### config.mk
export PLATFORM = ihp-sg13g2
export DESIGN_NAME = multicycle_control_fsm_flat
export DESIGN_NICKNAME = d
export VERILOG_FILES = /design/src/rtl/multicycle_control_fsm_if.sv /design/src/rtl/multicycle_control_fsm.sv /design/src/flat_wrapper.sv
export SDC_FILE = /design/constraint.sdc
export NUM_CORES = 1
export LEC_CHECK = 0
export BUFFER_PORTS_ARGS = -buffer_cell sg13g2_buf_1
export CORE_MARGIN = 20
export CORE_UTILIZATION = 25
export CTS_CLUSTER_DIAMETER = 200
export DETAILED_ROUTE_END_ITERATION = 10
export SYNTH_ARGS = -nofsm -noshare
export SYNTH_HDL_FRONTEND = slang
export SYNTH_SLANG_ARGS = --single-unit
### constraint.sdc
create_clock -name clk -period 2.7 [get_ports clk]
set_input_delay 0.405 -clock clk [delete_from_list [all_inputs] [get_ports clk]]
set_output_delay 0.405 -clock clk [all_outputs]
set_load 0.01 [all_outputs]
### src/rtl/multicycle_control_fsm_if.sv
// rtl/multicycle_control_fsm_if.sv - opcode/memory handshake and datapath control bundle for the multi-cycle sequencer
interface multicycle_control_fsm_if;
    logic [5:0] opcode;
    logic       mem_ready;
    logic       pc_write;
    logic       pc_write_cond;
    logic       pc_src;
    logic       ir_write;
    logic       i_or_d;
    logic       mem_read;
    logic       mem_write;
    logic       mem_to_reg;
    logic       reg_dst;
    logic       reg_write;
    logic       alu_src_a;
    logic [1:0] alu_src_b;
    logic [2:0] alu_op;
    logic [3:0] state_o;
    logic       bus_error;
    logic       illegal_op;

    modport master (
        input  opcode, mem_ready,
        output pc_write, pc_write_cond, pc_src, ir_write, i_or_d, mem_read, mem_write,
               mem_to_reg, reg_dst, reg_write, alu_src_a, alu_src_b, alu_op,
               state_o, bus_error, illegal_op
    );

    modport slave (
        output opcode, mem_ready,
        input  pc_write, pc_write_cond, pc_src, ir_write, i_or_d, mem_read, mem_write,
               mem_to_reg, reg_dst, reg_write, alu_src_a, alu_src_b, alu_op,
               state_o, bus_error, illegal_op
    );
endinterface

### src/rtl/multicycle_control_fsm.sv
// rtl/multicycle_control_fsm.sv - Moore multi-cycle instruction sequencer; ILLEGAL_OP_TRAP_EN enables the sticky unknown-opcode trap
module multicycle_control_fsm #(
    parameter int MEM_TIMEOUT = 15,
    parameter int CNT_W       = 4
) (
    input  logic                     clk,
    input  logic                     rst,
    multicycle_control_fsm_if.master bus
);
    localparam logic [5:0] OP_R    = 6'b000000;
    localparam logic [5:0] OP_LW   = 6'b000100;
    localparam logic [5:0] OP_SW   = 6'b000101;
    localparam logic [5:0] OP_BEQ  = 6'b000110;
    localparam logic [5:0] OP_ADDI = 6'b000111;
    localparam logic [5:0] OP_SLTI = 6'b000001;

`ifdef ILLEGAL_OP_TRAP_EN
    typedef enum logic [3:0] {
        IDLE = 4'd0, FETCH = 4'd1, DECODE = 4'd2, EXEC_R = 4'd3, WB_R = 4'd4,
        EXEC_I = 4'd5, WB_I = 4'd6, MEM_ADDR = 4'd7, MEM_RD = 4'd8, MEM_WR = 4'd9,
        WB_MEM = 4'd10, BRANCH = 4'd11, ERROR = 4'd12, TRAP = 4'd13
    } state_t;
`else
    typedef enum logic [3:0] {
        IDLE = 4'd0, FETCH = 4'd1, DECODE = 4'd2, EXEC_R = 4'd3, WB_R = 4'd4,
        EXEC_I = 4'd5, WB_I = 4'd6, MEM_ADDR = 4'd7, MEM_RD = 4'd8, MEM_WR = 4'd9,
        WB_MEM = 4'd10, BRANCH = 4'd11, ERROR = 4'd12
    } state_t;
`endif

    typedef struct packed {
        logic       fetchGate;
        logic       pcWriteCond;
        logic       pcSrc;
        logic       iOrD;
        logic       memRead;
        logic       memWrite;
        logic       memToReg;
        logic       regDst;
        logic       regWrite;
        logic       aluSrcA;
        logic [1:0] aluSrcB;
        logic [2:0] aluOp;
    } ctrl_t;

    state_t           state;
    state_t           nextState;
    ctrl_t            ctrl;
    logic [CNT_W-1:0] waitCnt;
    logic [CNT_W-1:0] nextCnt;
    logic             inWait;
    logic             timeoutHit;
    logic             enteringWait;
    logic             busError;

    // Control word for a state; registering it against nextState keeps outputs aligned with state.
    function automatic ctrl_t decodeState(state_t st, logic [5:0] op);
        ctrl_t c;
        c = '0;
        case (st)
            FETCH:    begin c.fetchGate = 1'b1; c.memRead = 1'b1; c.aluSrcB = 2'b01; c.aluOp = 3'b011; end
            DECODE:   begin c.aluSrcB = 2'b11; c.aluOp = 3'b011; end
            EXEC_R:   begin c.aluSrcA = 1'b1; end
            WB_R:     begin c.regDst = 1'b1; c.regWrite = 1'b1; end
            EXEC_I:   begin
                c.aluSrcA = 1'b1;
                c.aluSrcB = 2'b10;
                c.aluOp   = (op == OP_SLTI) ? 3'b010 : 3'b011;
            end
            WB_I:     begin c.regWrite = 1'b1; end
            MEM_ADDR: begin c.aluSrcA = 1'b1; c.aluSrcB = 2'b10; c.aluOp = 3'b011; end
            MEM_RD:   begin c.memRead = 1'b1; c.iOrD = 1'b1; end
            MEM_WR:   begin c.memWrite = 1'b1; c.iOrD = 1'b1; end
            WB_MEM:   begin c.memToReg = 1'b1; c.regWrite = 1'b1; end
            BRANCH:   begin c.aluSrcA = 1'b1; c.aluOp = 3'b001; c.pcWriteCond = 1'b1; c.pcSrc = 1'b1; end
            default:  ;
        endcase
        return c;
    endfunction

    always_comb begin
        inWait     = (state == FETCH) || (state == MEM_RD) || (state == MEM_WR);
        timeoutHit = inWait && !bus.mem_ready && (MEM_TIMEOUT != 0) &&
                     (waitCnt == CNT_W'(MEM_TIMEOUT));
        nextState  = IDLE;
        case (state)
            IDLE:     nextState = FETCH;
            FETCH:    nextState = bus.mem_ready ? DECODE : (timeoutHit ? ERROR : FETCH);
            DECODE: begin
                case (bus.opcode)
                    OP_R:             nextState = EXEC_R;
                    OP_LW, OP_SW:     nextState = MEM_ADDR;
                    OP_ADDI, OP_SLTI: nextState = EXEC_I;
                    OP_BEQ:           nextState = BRANCH;
`ifdef ILLEGAL_OP_TRAP_EN
                    default:          nextState = TRAP;
`else
                    default:          nextState = FETCH;
`endif
                endcase
            end
            EXEC_R:   nextState = WB_R;
            WB_R:     nextState = FETCH;
            EXEC_I:   nextState = WB_I;
            WB_I:     nextState = FETCH;
            MEM_ADDR: nextState = (bus.opcode == OP_SW) ? MEM_WR : MEM_RD;
            MEM_RD:   nextState = bus.mem_ready ? WB_MEM : (timeoutHit ? ERROR : MEM_RD);
            MEM_WR:   nextState = bus.mem_ready ? FETCH : (timeoutHit ? ERROR : MEM_WR);
            WB_MEM:   nextState = FETCH;
            BRANCH:   nextState = FETCH;
            ERROR:    nextState = ERROR;
`ifdef ILLEGAL_OP_TRAP_EN
            TRAP:     nextState = TRAP;
`endif
            default:  nextState = IDLE;
        endcase

        // Each memory wait state gets a fresh budget on entry.
        enteringWait = ((nextState == FETCH) || (nextState == MEM_RD) || (nextState == MEM_WR)) &&
                       (nextState != state);
        nextCnt = waitCnt;
        if (enteringWait) begin
            nextCnt = '0;
        end else if (inWait && !bus.mem_ready) begin
            nextCnt = waitCnt + CNT_W'(1);
        end
    end

`ifdef ILLEGAL_OP_TRAP_EN
    logic illegalOp;
`endif

    always_ff @(posedge clk or posedge rst) begin
        if (rst) begin
            state     <= IDLE;
            ctrl      <= '0;
            waitCnt   <= '0;
            busError  <= 1'b0;
`ifdef ILLEGAL_OP_TRAP_EN
            illegalOp <= 1'b0;
`endif
        end else begin
            state   <= nextState;
            ctrl    <= decodeState(nextState, bus.opcode);
            waitCnt <= nextCnt;
            if (nextState == ERROR) begin
                busError <= 1'b1;
            end
`ifdef ILLEGAL_OP_TRAP_EN
            if (nextState == TRAP) begin
                illegalOp <= 1'b1;
            end
`endif
        end
    end

    // The only Mealy terms: the fetch completes in the same cycle memory answers.
    assign bus.pc_write      = ctrl.fetchGate & bus.mem_ready;
    assign bus.ir_write      = ctrl.fetchGate & bus.mem_ready;
    assign bus.pc_write_cond = ctrl.pcWriteCond;
    assign bus.pc_src        = ctrl.pcSrc;
    assign bus.i_or_d        = ctrl.iOrD;
    assign bus.mem_read      = ctrl.memRead;
    assign bus.mem_write     = ctrl.memWrite;
    assign bus.mem_to_reg    = ctrl.memToReg;
    assign bus.reg_dst       = ctrl.regDst;
    assign bus.reg_write     = ctrl.regWrite;
    assign bus.alu_src_a     = ctrl.aluSrcA;
    assign bus.alu_src_b     = ctrl.aluSrcB;
    assign bus.alu_op        = ctrl.aluOp;
    assign bus.state_o       = state;
    assign bus.bus_error     = busError;
`ifdef ILLEGAL_OP_TRAP_EN
    assign bus.illegal_op    = illegalOp;
`else
    assign bus.illegal_op    = 1'b0;
`endif
endmodule

### src/flat_wrapper.sv
// flat-port wrapper written by rule: the top's interface ports become plain ports
module multicycle_control_fsm_flat 
#(
    parameter int MEM_TIMEOUT = 15,
    parameter int CNT_W       = 4
)
  (clk, rst, bus_opcode, bus_mem_ready, bus_pc_write, bus_pc_write_cond, bus_pc_src, bus_ir_write, bus_i_or_d, bus_mem_read, bus_mem_write, bus_mem_to_reg, bus_reg_dst, bus_reg_write, bus_alu_src_a, bus_alu_src_b, bus_alu_op, bus_state_o, bus_bus_error, bus_illegal_op);
  multicycle_control_fsm_if bus_i ();
  input  logic clk;
  input  logic rst;
  input wire logic [$bits(bus_i.opcode)-1:0] bus_opcode;
  input wire logic [$bits(bus_i.mem_ready)-1:0] bus_mem_ready;
  output wire logic [$bits(bus_i.pc_write)-1:0] bus_pc_write;
  output wire logic [$bits(bus_i.pc_write_cond)-1:0] bus_pc_write_cond;
  output wire logic [$bits(bus_i.pc_src)-1:0] bus_pc_src;
  output wire logic [$bits(bus_i.ir_write)-1:0] bus_ir_write;
  output wire logic [$bits(bus_i.i_or_d)-1:0] bus_i_or_d;
  output wire logic [$bits(bus_i.mem_read)-1:0] bus_mem_read;
  output wire logic [$bits(bus_i.mem_write)-1:0] bus_mem_write;
  output wire logic [$bits(bus_i.mem_to_reg)-1:0] bus_mem_to_reg;
  output wire logic [$bits(bus_i.reg_dst)-1:0] bus_reg_dst;
  output wire logic [$bits(bus_i.reg_write)-1:0] bus_reg_write;
  output wire logic [$bits(bus_i.alu_src_a)-1:0] bus_alu_src_a;
  output wire logic [$bits(bus_i.alu_src_b)-1:0] bus_alu_src_b;
  output wire logic [$bits(bus_i.alu_op)-1:0] bus_alu_op;
  output wire logic [$bits(bus_i.state_o)-1:0] bus_state_o;
  output wire logic [$bits(bus_i.bus_error)-1:0] bus_bus_error;
  output wire logic [$bits(bus_i.illegal_op)-1:0] bus_illegal_op;
  assign bus_i.opcode = bus_opcode;
  assign bus_i.mem_ready = bus_mem_ready;
  assign bus_pc_write = bus_i.pc_write;
  assign bus_pc_write_cond = bus_i.pc_write_cond;
  assign bus_pc_src = bus_i.pc_src;
  assign bus_ir_write = bus_i.ir_write;
  assign bus_i_or_d = bus_i.i_or_d;
  assign bus_mem_read = bus_i.mem_read;
  assign bus_mem_write = bus_i.mem_write;
  assign bus_mem_to_reg = bus_i.mem_to_reg;
  assign bus_reg_dst = bus_i.reg_dst;
  assign bus_reg_write = bus_i.reg_write;
  assign bus_alu_src_a = bus_i.alu_src_a;
  assign bus_alu_src_b = bus_i.alu_src_b;
  assign bus_alu_op = bus_i.alu_op;
  assign bus_state_o = bus_i.state_o;
  assign bus_bus_error = bus_i.bus_error;
  assign bus_illegal_op = bus_i.illegal_op;
  multicycle_control_fsm #(.MEM_TIMEOUT(MEM_TIMEOUT), .CNT_W(CNT_W)) u_core (.clk(clk), .rst(rst), .bus(bus_i));
endmodule
==> results of run 1 <==
cells in the mapped netlist (all sizes together):
| cell type | count | area, um^2 |
|---|---|---|
| dfrbpq | 22 | 1080 |
| nor2 | 14 | 112 |
| buf | 13 | 149 |
| o21ai | 11 | 99.8 |
| inv | 8 | 49.0 |
| nor3 | 8 | 72.6 |
| a21oi | 7 | 68.9 |
| nand2 | 6 | 43.5 |
| nand2b | 6 | 59.9 |
| nor2b | 5 | 49.0 |
| or2 | 5 | 47.2 |
| nand4 | 4 | 43.5 |
| nor4 | 4 | 65.3 |
| a221oi | 3 | 43.5 |
| and2 | 3 | 27.2 |
| nand3 | 3 | 27.2 |
| or3 | 3 | 39.9 |
| xor2 | 3 | 43.5 |
| a21o | 2 | 25.4 |
| nand3b | 2 | 25.4 |
| or4 | 2 | 29.0 |
| a22oi | 1 | 10.8 |
| and3 | 1 | 12.7 |
| mux2 | 1 | 18.1 |
| tielo | 1 | 7.26 |
| xnor2 | 1 | 14.5 |
report_power, final:
part	switching, mW	internal (mW)
Sequential	0.0380	0.595
Combinational	0.255	0.164
Clock	0.0665	0.0703
layer usage:
metal | global-route usage [%] | vias up | share of wire [%]
Metal3 | 5.38 | 11 | 43
Metal2 | 8.84 | 463 | 56
Metal4 | 0 | 0 | 1.2
Metal5 | 0 | - | 0
Metal1 | - | 554 | -
per-stage QoR:
| step | utilization [%] | instance area, um^2 |
|---|---|---|
| final | 28.9 | 2480 |
| after floorplan | - | 2270 |
| after global placement | 27.9 | 2400 |
| after CTS | 28.9 | 2480 |
| after global routing | 28.9 | 2480 |
| after detailed placement | 27.9 | 2400 |
layout make-up:
class | instances | area [um^2] | area share [%]
flip-flops and latches | 22 | 1080 | 43.5
multi-input cells | 95 | 980 | 39.5
tie cells | 2 | 14.5 | 0.585
repair buffers | 38 | 276 | 11.1
clock inverters | 2 | 10.9 | 0.439
clock buffers | 5 | 72.6 | 2.93
inverters | 8 | 49.0 | 1.98
worst min-delay path by stage:
stage,startpoint,to,slack (ps)
after floorplan,u_core.bus.bus_error,u_core.bus.bus_error,290
after global placement,u_core.bus.bus_error,u_core.bus.bus_error,280
after detailed placement,u_core.bus.bus_error,u_core.bus.bus_error,280
after CTS,u_core.bus.bus_error,u_core.bus.bus_error,290
after global routing,u_core.bus.bus_error,u_core.bus.bus_error,300
final,u_core.bus.bus_error,u_core.bus.bus_error,280
layout by cell type, fill, tap and decap left out:
cell type	instances
sg13g2_nor2b_1	4
sg13g2_a21o_1	2
sg13g2_nand2_1	6
sg13g2_nand2b_2	1
sg13g2_a221oi_1	3
sg13g2_dfrbpq_1	22
sg13g2_xnor2_1	1
sg13g2_nor2_2	3
sg13g2_nor2b_2	1
sg13g2_a22oi_1	1
sg13g2_nand4_1	4
sg13g2_nor4_1	2
sg13g2_a21oi_1	6
sg13g2_and2_1	3
sg13g2_or3_1	2
sg13g2_tielo	2
sg13g2_and3_1	1
sg13g2_o21ai_1	11
sg13g2_buf_4	5
sg13g2_or3_2	1
sg13g2_inv_1	9
sg13g2_buf_1	38
sg13g2_or2_1	4
sg13g2_xor2_1	3
sg13g2_nand3_1	3
sg13g2_nand2b_1	5
sg13g2_or2_2	1
sg13g2_mux2_1	1
sg13g2_a21oi_2	1
sg13g2_inv_4	1
sg13g2_nor2_1	11
sg13g2_nor3_1	8
sg13g2_or4_1	2
sg13g2_nand3b_1	2
sg13g2_nor4_2	2
cell families after synthesis:
group	after synthesis
flip-flops	22
buffers and inverters	21
AO/OA/AOI/OAI	24
multiplexers	1
XOR/XNOR	4
other	1
AND/OR/NAND/NOR	66
==> summary by stage, run 1 <==
Run status
The flow ran to the end, and the final reports show no timing, DRC or antenna violations.

CTS
The number of hold buffers added after CTS was 0. The CTS tree is built. The clock transition at the registers of the reported paths is 40 ps. The H-tree was split into 2 levels.

At the later pin of the worst-skew pair, clock insertion delay measures approximately 190 ps. The number of clock sinks is 22. Post-CTS repair changed the size of 0 cells.

The number of buffers created by CTS is 5. The number of setup buffers added after CTS is 0. The clock passes through at most 2 buffers. The root buffer cell is sg13g2_buf_4.

STA
The highest clock rate is about 600 MHz. The final number of setup-violating endpoints is 0. Setup repair after global routing left no endpoint under its margin. The final period utilization is roughly three fifths. For the final routed database, the setup TNS stands at 0 ps. The max-slew headroom at the worst pin is 88.2%.

The final-report max-slew violation count is 0. The number of max-fanout violations in the final report is 0. The final hold violation count came to 0. The worst path meets setup with 1040 ps of slack. Across the routed clock network, the largest skew measured is approximately 3.6 ps.

The time the final worst path needs with I/O delays and setup is 1660 ps. On the final layout, the worst hold slack is 284 ps. At the pin with the least slew margin, the transition time is roughly 290 ps.

Layout
The total inserted antenna cells is 0. The layout-stage area growth over the synthesis result is 9.62%. The layout cell share with drive strength beyond 1 is 9.30%. Excluding fillers, the count of instances in the completed layout stands at 172. After the last flow step, the layout net total stands at 181. The count of fill cells added during filler insertion is 601.

Logic synthesis
Summing the areas of all xor and xnor instances in the mapped netlist gives under 10% of the synthesized area. Synthesis inferred 22 register bits. The synthesized netlist devotes ~29% of its cell area to simple gates. After technology mapping, the gate count stands at roughly 140. Averaged over all synthesized cells, the footprint is around 16 um^2. Sequential elements use a little under half of the synthesized area. The mapped cell area is roughly 2300 um^2.

The main combinational cell family by area after synthesis is simple AND/OR/NAND/NOR gates. The number of distinct library cells after synthesis is 36. Summing the areas of all compound-gate instances in the mapped netlist gives a little over a tenth of the synthesized area.

The multiplexer share of the synthesized area is less than 1%. For this run, the number of Yosys warnings is 1.

Routing
The via count is 1028. The violation count after the first detailed-route iteration is 60. In the detailed route, the total length drawn on Metal4 is 52 um. Dividing the detail-routed wire length by the instance count gives about 25 um. After detailed routing, the number of remaining DRC violations is 0. The number of nets with antenna violations after routing is 0. The pre-antenna-repair detailed-routing pass consisted of 4 iterations.

The detailed-route wire length is 4350 um. Summed over all nets, wire length on Metal3 after detailed routing comes to 1860 um. Using the TritonRoute via totals, the vias-per-cell ratio works out to between 5 and 6. The detailed router put a total of ~2400 um of wire on Metal2.

Pwr
Power comes to ~1.2 mW. The total power per unit cell area is about 480 nW/um^2. For this design the static power due to leakage is 386 nW. The maximum resistive drop on vdd is between 0.002 and 0.0025 V.

Floorplan
The cell row count is 24. The floorplan step set the die height to 135 um. The number of tap instances is 0. After floorplanning, the core was sized to cover between 8000 and 9000 um^2. The area enclosed by the die boundary is between 15000 and 20000 um^2.

The floorplan step set the die width to around 140 um. Once the floorplan was initialized, standard cells occupied between 20% and 30% of the core. During I/O placement, the number of pins put on the boundary was 31.

Worst hold path
The path class of the tightest hold or removal check is reg -> reg. The cell depth of the worst min-delay path is 1.

Setup path
In this run the critical register-to-register path is launched from u_core.bus.state_o[2]. The number of cells on the critical path is 7. The start point of the critical path is u_core.bus.state_o[2]. Following the worst setup path forward leads to its endpoint at u_core.waitCnt[3]. Across all register-to-register paths, the minimum setup slack is about 1000 ps. The number of buffers and inverters on the critical path is 1.

The class of the most critical setup path is reg -> reg. The signal on the critical path passes through buf_1 > nand2b_2 > nor3_1 > o21ai_1 > nand4_1 > a221oi_1 > nor2_1. Grouping stages by cell kind, the critical path spends the most delay in simple AND/OR/NAND/NOR gates. The largest single stage delay on the critical path is between 300 and 400 ps.

The end of the worst register-to-register path is u_core.waitCnt[3]. The number of cells on the worst reg-to-reg path is 7. The worst setup path is launched from a flop. The standard cell with the maximum stage delay on the critical path is sg13g2_nand4_1. The endpoint type of the worst setup path is a flop. In this run the worst path has a maximum fanout of 8. The data arrival time at the worst-slack endpoint is 1720 ps. The required time of the critical path is 2760 ps.

Global routing
The via count of the first global-routing pass is 1028. The overall global routing resource usage is 3.45%. The overall overflow remaining after global route is 0.

The first-pass GRT wire length is 6660 um. Entering global routing, the biggest net connects 9 pins. The number of antenna violations at the first check in global routing is 0.

Placed design
Routability-driven placement finished with a final weighted congestion of approximately 0.48. The placement-stage worst setup slack is ~1100 ps. The cell total after placement is 165. Detailed placement finished with a half-perimeter wire length of 3570 um. The count of input and output buffers is 28.

Run
Across the run, the number of max-cap violations was 0.
(Power assumes the default switching activity.)
==> inputs of run 2 (changes only) <==
==> constraint.sdc (replaced) <==
create_clock -name clk -period 1.4 [get_ports clk]
set_input_delay 0.21 -clock clk [delete_from_list [all_inputs] [get_ports clk]]
set_output_delay 0.21 -clock clk [all_outputs]
set_load 0.01 [all_outputs]
==> run 2 against run 1 <==
Non-clock buffer count up 18. Core utilization up 1.8 points. Combinational power up 110%. Via count up 5.3%. Cell area up 6.4%. Critical path depth up 1. Critical path type unchanged. Largest power group unchanged. Clock-buffer cell count unchanged. First-iteration DRC count down 6.7%. Highest routed layer unchanged. Hold slack better by 1.2 ps. Clock power up 93%.
==> summary by stage, run 2 (synthesized netlist as in run 1, its figures left out) <==
STA
The time the final worst path needs with I/O delays and setup is 1300 ps (-360 ps). The max-slew headroom at the worst pin is 91.3% (+3.1 points). The final number of setup-violating endpoints came to 0 (unchanged). The total negative slack for setup checks was 0 ps (unchanged). The number of max-fanout violations in the final report came to 0 (unchanged). The slew at the pin closest to its max-slew limit is 218 ps (-76.9 ps). The highest clock rate is 768 MHz (+28%).

The worst clock skew on the final layout is 4.62 ps (+0.985 ps). The final period utilization is 93.0% (+31 points). The final-report max-slew violation count is 0 (unchanged). The final hold violation count is 0 (unchanged).

Setup repair after global routing left no endpoint under its margin.

Worst hold path
The worst hold path begins at u_core.bus.bus_error. The worst min-delay path endpoint is u_core.bus.bus_error. The cell depth of the worst min-delay path is 1 (unchanged). The tightest min-delay check is of the reg -> reg type.

Routing
The wire length on Metal3 is 1930 um (+3.6%). The number of nets with antenna violations after routing is 0 (unchanged). The routed wire length per instance came to 23.6 um (-6.8%). The via count is 1082 (+5.3%). The number of optimization iterations in the first detailed-route pass is 4 (unchanged). The number of vias per cell is 5.69 (-4.7%). The routed length on Metal2 came to 2490 um (+2.2%). The violation count after the first detailed-route iteration is 56 (-6.7%). The total length of routed Metal4 wires is 57 um (+9.6%). The post-route DRC violation count is 0 (unchanged). The detailed-route wire length is 4480 um (+2.9%).

CTS
The insertion delay of the later-clocked pin in the worst-skew pair is 190 ps (about the same). The total of hold buffers inserted after clock tree synthesis is 0 (unchanged). The clock transition at the registers of the reported paths is 40 ps (about the same).

The CTS tree is built. The number of H-tree levels is 2 (unchanged). The deepest clock path buffer count came to 2 (unchanged). The cell sitting at the root of the clock tree is a sg13g2_buf_4. The number of clock sinks was 22 (unchanged). The number of buffers created by CTS is 5 (unchanged).

Pwr
The switching share of total power came to 30.0% (-0.26 points). The clock network fraction of total power was 11.0% (-0.5 points). The maximum resistive drop on vdd was 0.0120 V (+460%).

The total power per unit cell area is 909 nW/um^2 (+90%). The leakage power summed over all cells is 378 nW (-2.1%). The combinational share of power is 37.1% (+1.9 points).

The reported net switching power came to 0.719 mW (+100%). The internal portion of total power is 1.68 mW (+100%). The sequential share of power is 51.9% (-1.3 points).

Floorplan
The die boundary width is 135 um (unchanged). The initial core utilization is 26.4% (unchanged). The y dimension of the die is 135 um (unchanged). The number of tap instances is 0 (unchanged).

The I/O pin total is 31 (unchanged). The placeable core region is 8580 um^2 (unchanged). The area enclosed by the die boundary is 18300 um^2 (unchanged).

The cell row count is 24 (unchanged).

Layout
The count of fill cells added during filler insertion is 593 (-1.3%). The layout-stage area growth over the synthesis result is 16.6%. Leaving out fill and tap cells, the most frequent cell in the layout is sg13g2_buf_1. The layout cell share with drive strength beyond 1 is 11.6% (+2.3 points). The summed area of non-filler cells in the final layout is 2640 um^2 (+6.4%). The total inserted antenna cells came to 0 (unchanged).

In the layout the commonest cells are 53 x sg13g2_buf_1, 20 x sg13g2_dfrbpq_1, 11 x sg13g2_o21ai_1. The area taken by flip-flops and latches is 1080 um^2 (+0.34%). The combined area of the multi-input logic cells is 983 um^2 (+0.37%). The count of nets after finishing is 199 (+9.9%).

Setup path
The class of the most critical setup path is reg -> reg. The launch point of the worst reg-to-reg path is u_core.waitCnt[0]. Traced cell by cell, the critical path runs through nand4_1 > buf_2 > o21ai_1 > nor2_2 > or3_1 > a221oi_1 > buf_2 > nor2_1.

The maximum fanout along the worst path is 5 (-3). The worst-case reg-to-reg path depth is 8 (+1). In this design, the critical path's most frequently occurring cell is sg13g2_buf_2. The slack of the worst reg-to-reg path is 100 ps (-940 ps). The endpoint identified for the worst register-to-register timing path is u_core.waitCnt[3].

The number of buffers and inverters on the critical path came to 2 (+1). The required time of the critical path came to 1470 ps (-1290 ps). The highest cell delay on the worst timing path is 240 ps (-100 ps). The element type at the critical path start is a flop.

The data arrival time at the worst-slack endpoint is 1370 ps (-350 ps). Among all stages on the critical path, the largest delay is contributed by sg13g2_dfrbpq_1. The endpoint type of the worst setup path is a flop. The dominant delay contributor by cell family on the critical path is simple AND/OR/NAND/NOR gates.

Placed design
The placed wire-length estimate after detailed placement is 3630 um (+1.8%). The count of input and output buffers is 28 (unchanged). The post-placement cell area is 2510 um^2 (+4.9%). The global placer's final weighted congestion is 0.480 (about the same).

Global routing
The largest net degree at the start of global routing is 9 (unchanged). The overall overflow remaining after global route came to 0 (unchanged). The overall global routing resource usage is 3.53% (+0.079 points). The first-pass GRT wire length is 6950 um (+4.3%). The number of antenna violations at the first check in global routing was 0 (unchanged). The via count of the first global-routing pass is 1102 (+7.2%).

Run
The max-capacitance violation count is 0 (unchanged).

Run status
The run finished with clean final reports.
## run 2: changes by cell type in the layout (fill, tap and decap cells not counted), sizes merged
cell / before / now
buf: 43 / 61
## run 2: routing by layer
metal | up-vias | GRT usage (%) | part of all wire, %
Metal1 | 593 | - | -
Metal2 | 474 | 8.79 | 56
Metal3 | 15 | 5.69 | 43
Metal4 | 0 | 0 | 1.3
Metal5 | - | 0 | 0
## run 2: per-stage QoR
step	worst slack, ps	total power, mW	hold WS [ps]	util [%]	cells
2_1_floorplan	238	1.84	291	-	140
3_3_place_gp	6.50	2.11	275	29.3	179
3_5_place_dp	-29.9	2.12	276	29.3	179
4_1_cts	22.4	2.41	289	30.4	187
5_1_grt	6.33	2.55	309	30.8	190
6_report	98.2	2.40	285	30.8	190
## run 2: how the worst max path moves through the flow
stage / slack [ps] / startpoint / to / depth (start not counted)
3_3_place_gp: 7 / bus_opcode[0] / u_core.waitCnt[2] / 7
5_1_grt: 6 / u_core.waitCnt[1] / u_core.waitCnt[3] / 8
4_1_cts: 20 / u_core.waitCnt[0] / u_core.waitCnt[3] / 7
2_1_floorplan: 240 / u_core.bus.state_o[0] / u_core.waitCnt[0] / 7
6_report: 100 / u_core.waitCnt[0] / u_core.waitCnt[3] / 8
3_5_place_dp: -30 / u_core.waitCnt[0] / u_core.waitCnt[3] / 6
## run 2: what timing repair did
action,4_1_cts,5_1_grt
setup buffers,1,3
endpoints found under the setup margin,4,5
resized for setup,0,3
pin swaps,1,2
## run 2: power groups by stage
| stage | logic [mW] | registers (mW) | clock network [mW] |
|---|---|---|---|
| final | 0.889 | 1.24 | 0.264 |
| after global routing | 0.997 | 1.26 | 0.291 |
| after CTS | 0.890 | 1.24 | 0.273 |
| after detailed placement | 0.869 | 1.25 | 0 |
| after global placement | 0.862 | 1.25 | 0 |
| after floorplan | 0.604 | 1.24 | 0 |
## run 2: cell type report
cell class | instances | share of cell area, %
sequential | 22 | 41.0
multi-input combinational | 95 | 37.3
timing repair buffer | 56 | 16.2
clock buffer | 5 | 2.75
inverter | 8 | 1.86
tie | 2 | 0.550
clock inverter | 2 | 0.413
==> inputs of run 3 (changes only) <==
--- a/config.mk
+++ b/config.mk
@@ -7,9 +7,10 @@
 export LEC_CHECK = 0
 export BUFFER_PORTS_ARGS = -buffer_cell sg13g2_buf_1
 export CORE_MARGIN = 20
-export CORE_UTILIZATION = 25
+export CORE_UTILIZATION = 45
 export CTS_CLUSTER_DIAMETER = 200
 export DETAILED_ROUTE_END_ITERATION = 10
+export PLACE_DENSITY = 0.72
 export SYNTH_ARGS = -nofsm -noshare
 export SYNTH_HDL_FRONTEND = slang
 export SYNTH_SLANG_ARGS = --single-unit
==> run 3 against run 2 <==
Core utilization rose by 23 points. Clock power rose by 5%. Largest cell class unchanged. Total power fell by 0.63%. Critical path depth fell by 1. Largest power group unchanged. First-iteration DRC count rose by 98%. Clock-buffer cell count did not move. Sequential share of layout area rose by 0.97 points. Sequential power barely moved. Fmax fell by 0.63%.
==> summary by stage, run 3 (synthesized netlist as in run 1, its figures left out) <==
Setup path
The largest individual stage delay along the critical path comes from the cell sg13g2_dfrbpq_1. The number of buffers and inverters on the critical path was 1 (-1). Traced cell by cell, the critical path runs through nand4_1 > o21ai_1 > nor2_2 > or3_1 > a221oi_1 > buf_2 > nor2_1. The required time of the critical path is 1470 ps (about the same). STA classifies the critical path endpoint as a flop. The element type at the critical path start is a flop. The maximum fanout along the worst path is 5 (unchanged). The data arrival time at the worst-slack endpoint came to 1380 ps (about the same).

The highest cell delay on the worst timing path is 230 ps (about the same). The dominant delay contributor by cell family on the critical path is simple AND/OR/NAND/NOR gates. The class of the most critical setup path is reg -> reg.

Floorplan
The I/O pin total is 31 (unchanged). The area enclosed by the die boundary is 12300 um^2 (-33%). The number of tap instances came to 0 (unchanged).

The placeable core region came to 4800 um^2 (-44%). The initial core utilization came to 47.1% (+21 points). The y dimension of the die is 111 um (-18%). The cell row count came to 18 (-25%).

The die boundary width came to 111 um (-18%).

CTS
TritonCTS built the clock tree. The number of clock sinks is 22 (unchanged). The root buffer cell is sg13g2_buf_4. The clock transition at the registers of the reported paths is 50 ps (about the same). The deepest clock path buffer count came to 2 (unchanged). The number of H-tree levels was 2 (unchanged). The number of buffers created by CTS is 5 (unchanged). The insertion delay of the later-clocked pin in the worst-skew pair is 190 ps (about the same).

Placed design
The placed wire-length estimate after detailed placement is 3450 um (-5.0%). The global placer's final weighted congestion came to 0.501 (+4.4%). The placement-stage worst setup slack is -15.6 ps (+14.2 ps). The count of input and output buffers is 28 (unchanged). The post-placement cell area came to 2440 um^2 (-2.8%).

STA
The final period utilization is 93.6% (+0.59 points). The post-layout worst setup margin is 89.9 ps (-8.22 ps). The max-slew headroom at the worst pin is 89.0% (-2.3 points).

The slew at the pin closest to its max-slew limit is 276 ps (+58.0 ps). The final hold violation count is 0 (unchanged). The final-report max-slew violation count is 0 (unchanged). The number of max-fanout violations in the final report is 0 (unchanged). The highest clock rate is 763 MHz (-0.63%). The time the final worst path needs with I/O delays and setup is 1310 ps (+8.22 ps). The final number of setup-violating endpoints is 0 (unchanged).

The total negative slack for setup checks was 0 ps (unchanged). The worst clock skew on the final layout came to 6.68 ps (+2.07 ps).

Pwr
The leakage power summed over all cells was 148 nW (-61%). The total power per unit cell area is 926 nW/um^2 (+1.9%). The total power after layout is 2.38 mW (-0.63%). The maximum resistive drop on vdd is 0.00548 V (-54%).

Layout
The total inserted antenna cells is 0 (unchanged). Compared with the post-synthesis result, the final layout area differs by 13.7%. The combined area of the multi-input logic cells is 983 um^2 (unchanged). The layout cell share with drive strength beyond 1 came to 12.0% (+0.44 points). The most frequent standard cell in the layout excluding fill and tap cells is sg13g2_buf_1. The count of nets after finishing is 192 (-3.5%).

The summed area of non-filler cells in the final layout is 2570 um^2 (-2.5%). The area taken by flip-flops and latches is 1080 um^2 (-0.17%). The count of fill cells added during filler insertion came to 287 (-52%).

The final standard cell utilization of the core is 53.6% (+23 points). In the layout the commonest cells are 45 x sg13g2_buf_1, 21 x sg13g2_dfrbpq_1, 11 x sg13g2_o21ai_1.

Run
The max-capacitance violation count is 0 (unchanged).

Routing
The routed length on Metal2 is 2400 um (-3.9%). The post-route DRC violation count is 0 (unchanged). The violation count after the first detailed-route iteration is 111 (+98%). The detailed-route wire length came to 4310 um (-3.9%).

The via count was 1068 (-1.3%). The highest layer used for signal routing is Metal4. The number of nets with antenna violations after routing came to 0 (unchanged). The number of optimization iterations in the first detailed-route pass is 4 (unchanged). The number of vias per cell is 5.84 (+2.5%). The total length of routed Metal4 wires was 118 um (+110%). The wire length on Metal3 was 1790 um (-7.1%). The routed wire length per instance was 23.5 um (-0.19%).

Global routing
The overall global routing resource usage is 5.18% (+1.7 points). The largest net degree at the start of global routing is 9 (unchanged). The overall overflow remaining after global route is 0 (unchanged). The number of antenna violations at the first check in global routing is 0 (unchanged). The first-pass GRT wire length is 6980 um (+0.40%). The via count of the first global-routing pass was 1066 (-3.3%).

Worst hold path
In this run the worst hold path is classified as reg -> reg.

Run status
The run finished with clean final reports.
## run 3: cell count changes in the layout (fill, tap and decap cells not counted), sizes merged
cell  delta
buf      -7
## run 3: area by class of cell
class / count / area share [%]
Clock buffer: 5 / 2.82
Tie cell: 2 / 0.564
Timing Repair Buffer: 49 / 14.1
Inverter: 8 / 1.90
Multi-Input combinational cell: 95 / 38.2
Clock inverter: 2 / 0.423
Sequential cell: 22 / 42.0
## run 3: timing repair
action,CTS,global route
endpoints found under the setup margin,0,9
hold buffers,0,0
gates resized for setup,0,3
setup buffers,0,5
hold endpoints to repair,0,0
## run 3: where the power goes
part / switching, mW / internal [mW] / total, mW
clock network: 0.140 / 0.136 / 0.276
logic: 0.500 / 0.370 / 0.870
registers: 0.0875 / 1.15 / 1.24
## run 3: final timing paths
path	depth (start not counted)	endpoint	start	slack, ps
worst max-delay path	7	u_core.waitCnt[2]	u_core.waitCnt[0]	90
min in group asynchronous	2	u_core.bus.i_or_d	rst	360
worst min-delay path	1	u_core.bus.bus_error	u_core.bus.bus_error	290
worst max register to register	7	u_core.waitCnt[2]	u_core.waitCnt[0]	90
max in group asynchronous	3	u_core.bus.alu_src_a	rst	750
worst min register to register	1	u_core.bus.bus_error	u_core.bus.bus_error	290
## run 3: layer usage
layer	global-route usage [%]	vias up
Metal3	7.54	26
Metal5	0	-
Metal1	-	578
Metal2	14.1	464
Metal4	0	0
## run 3: per-stage QoR
stage / hold slack (ps) / instances
finish: 285 / 183
global route: 310 / 183
CTS: 293 / 178
detailed placement: 279 / 171
global placement: 272 / 171
floorplan: 291 / 140
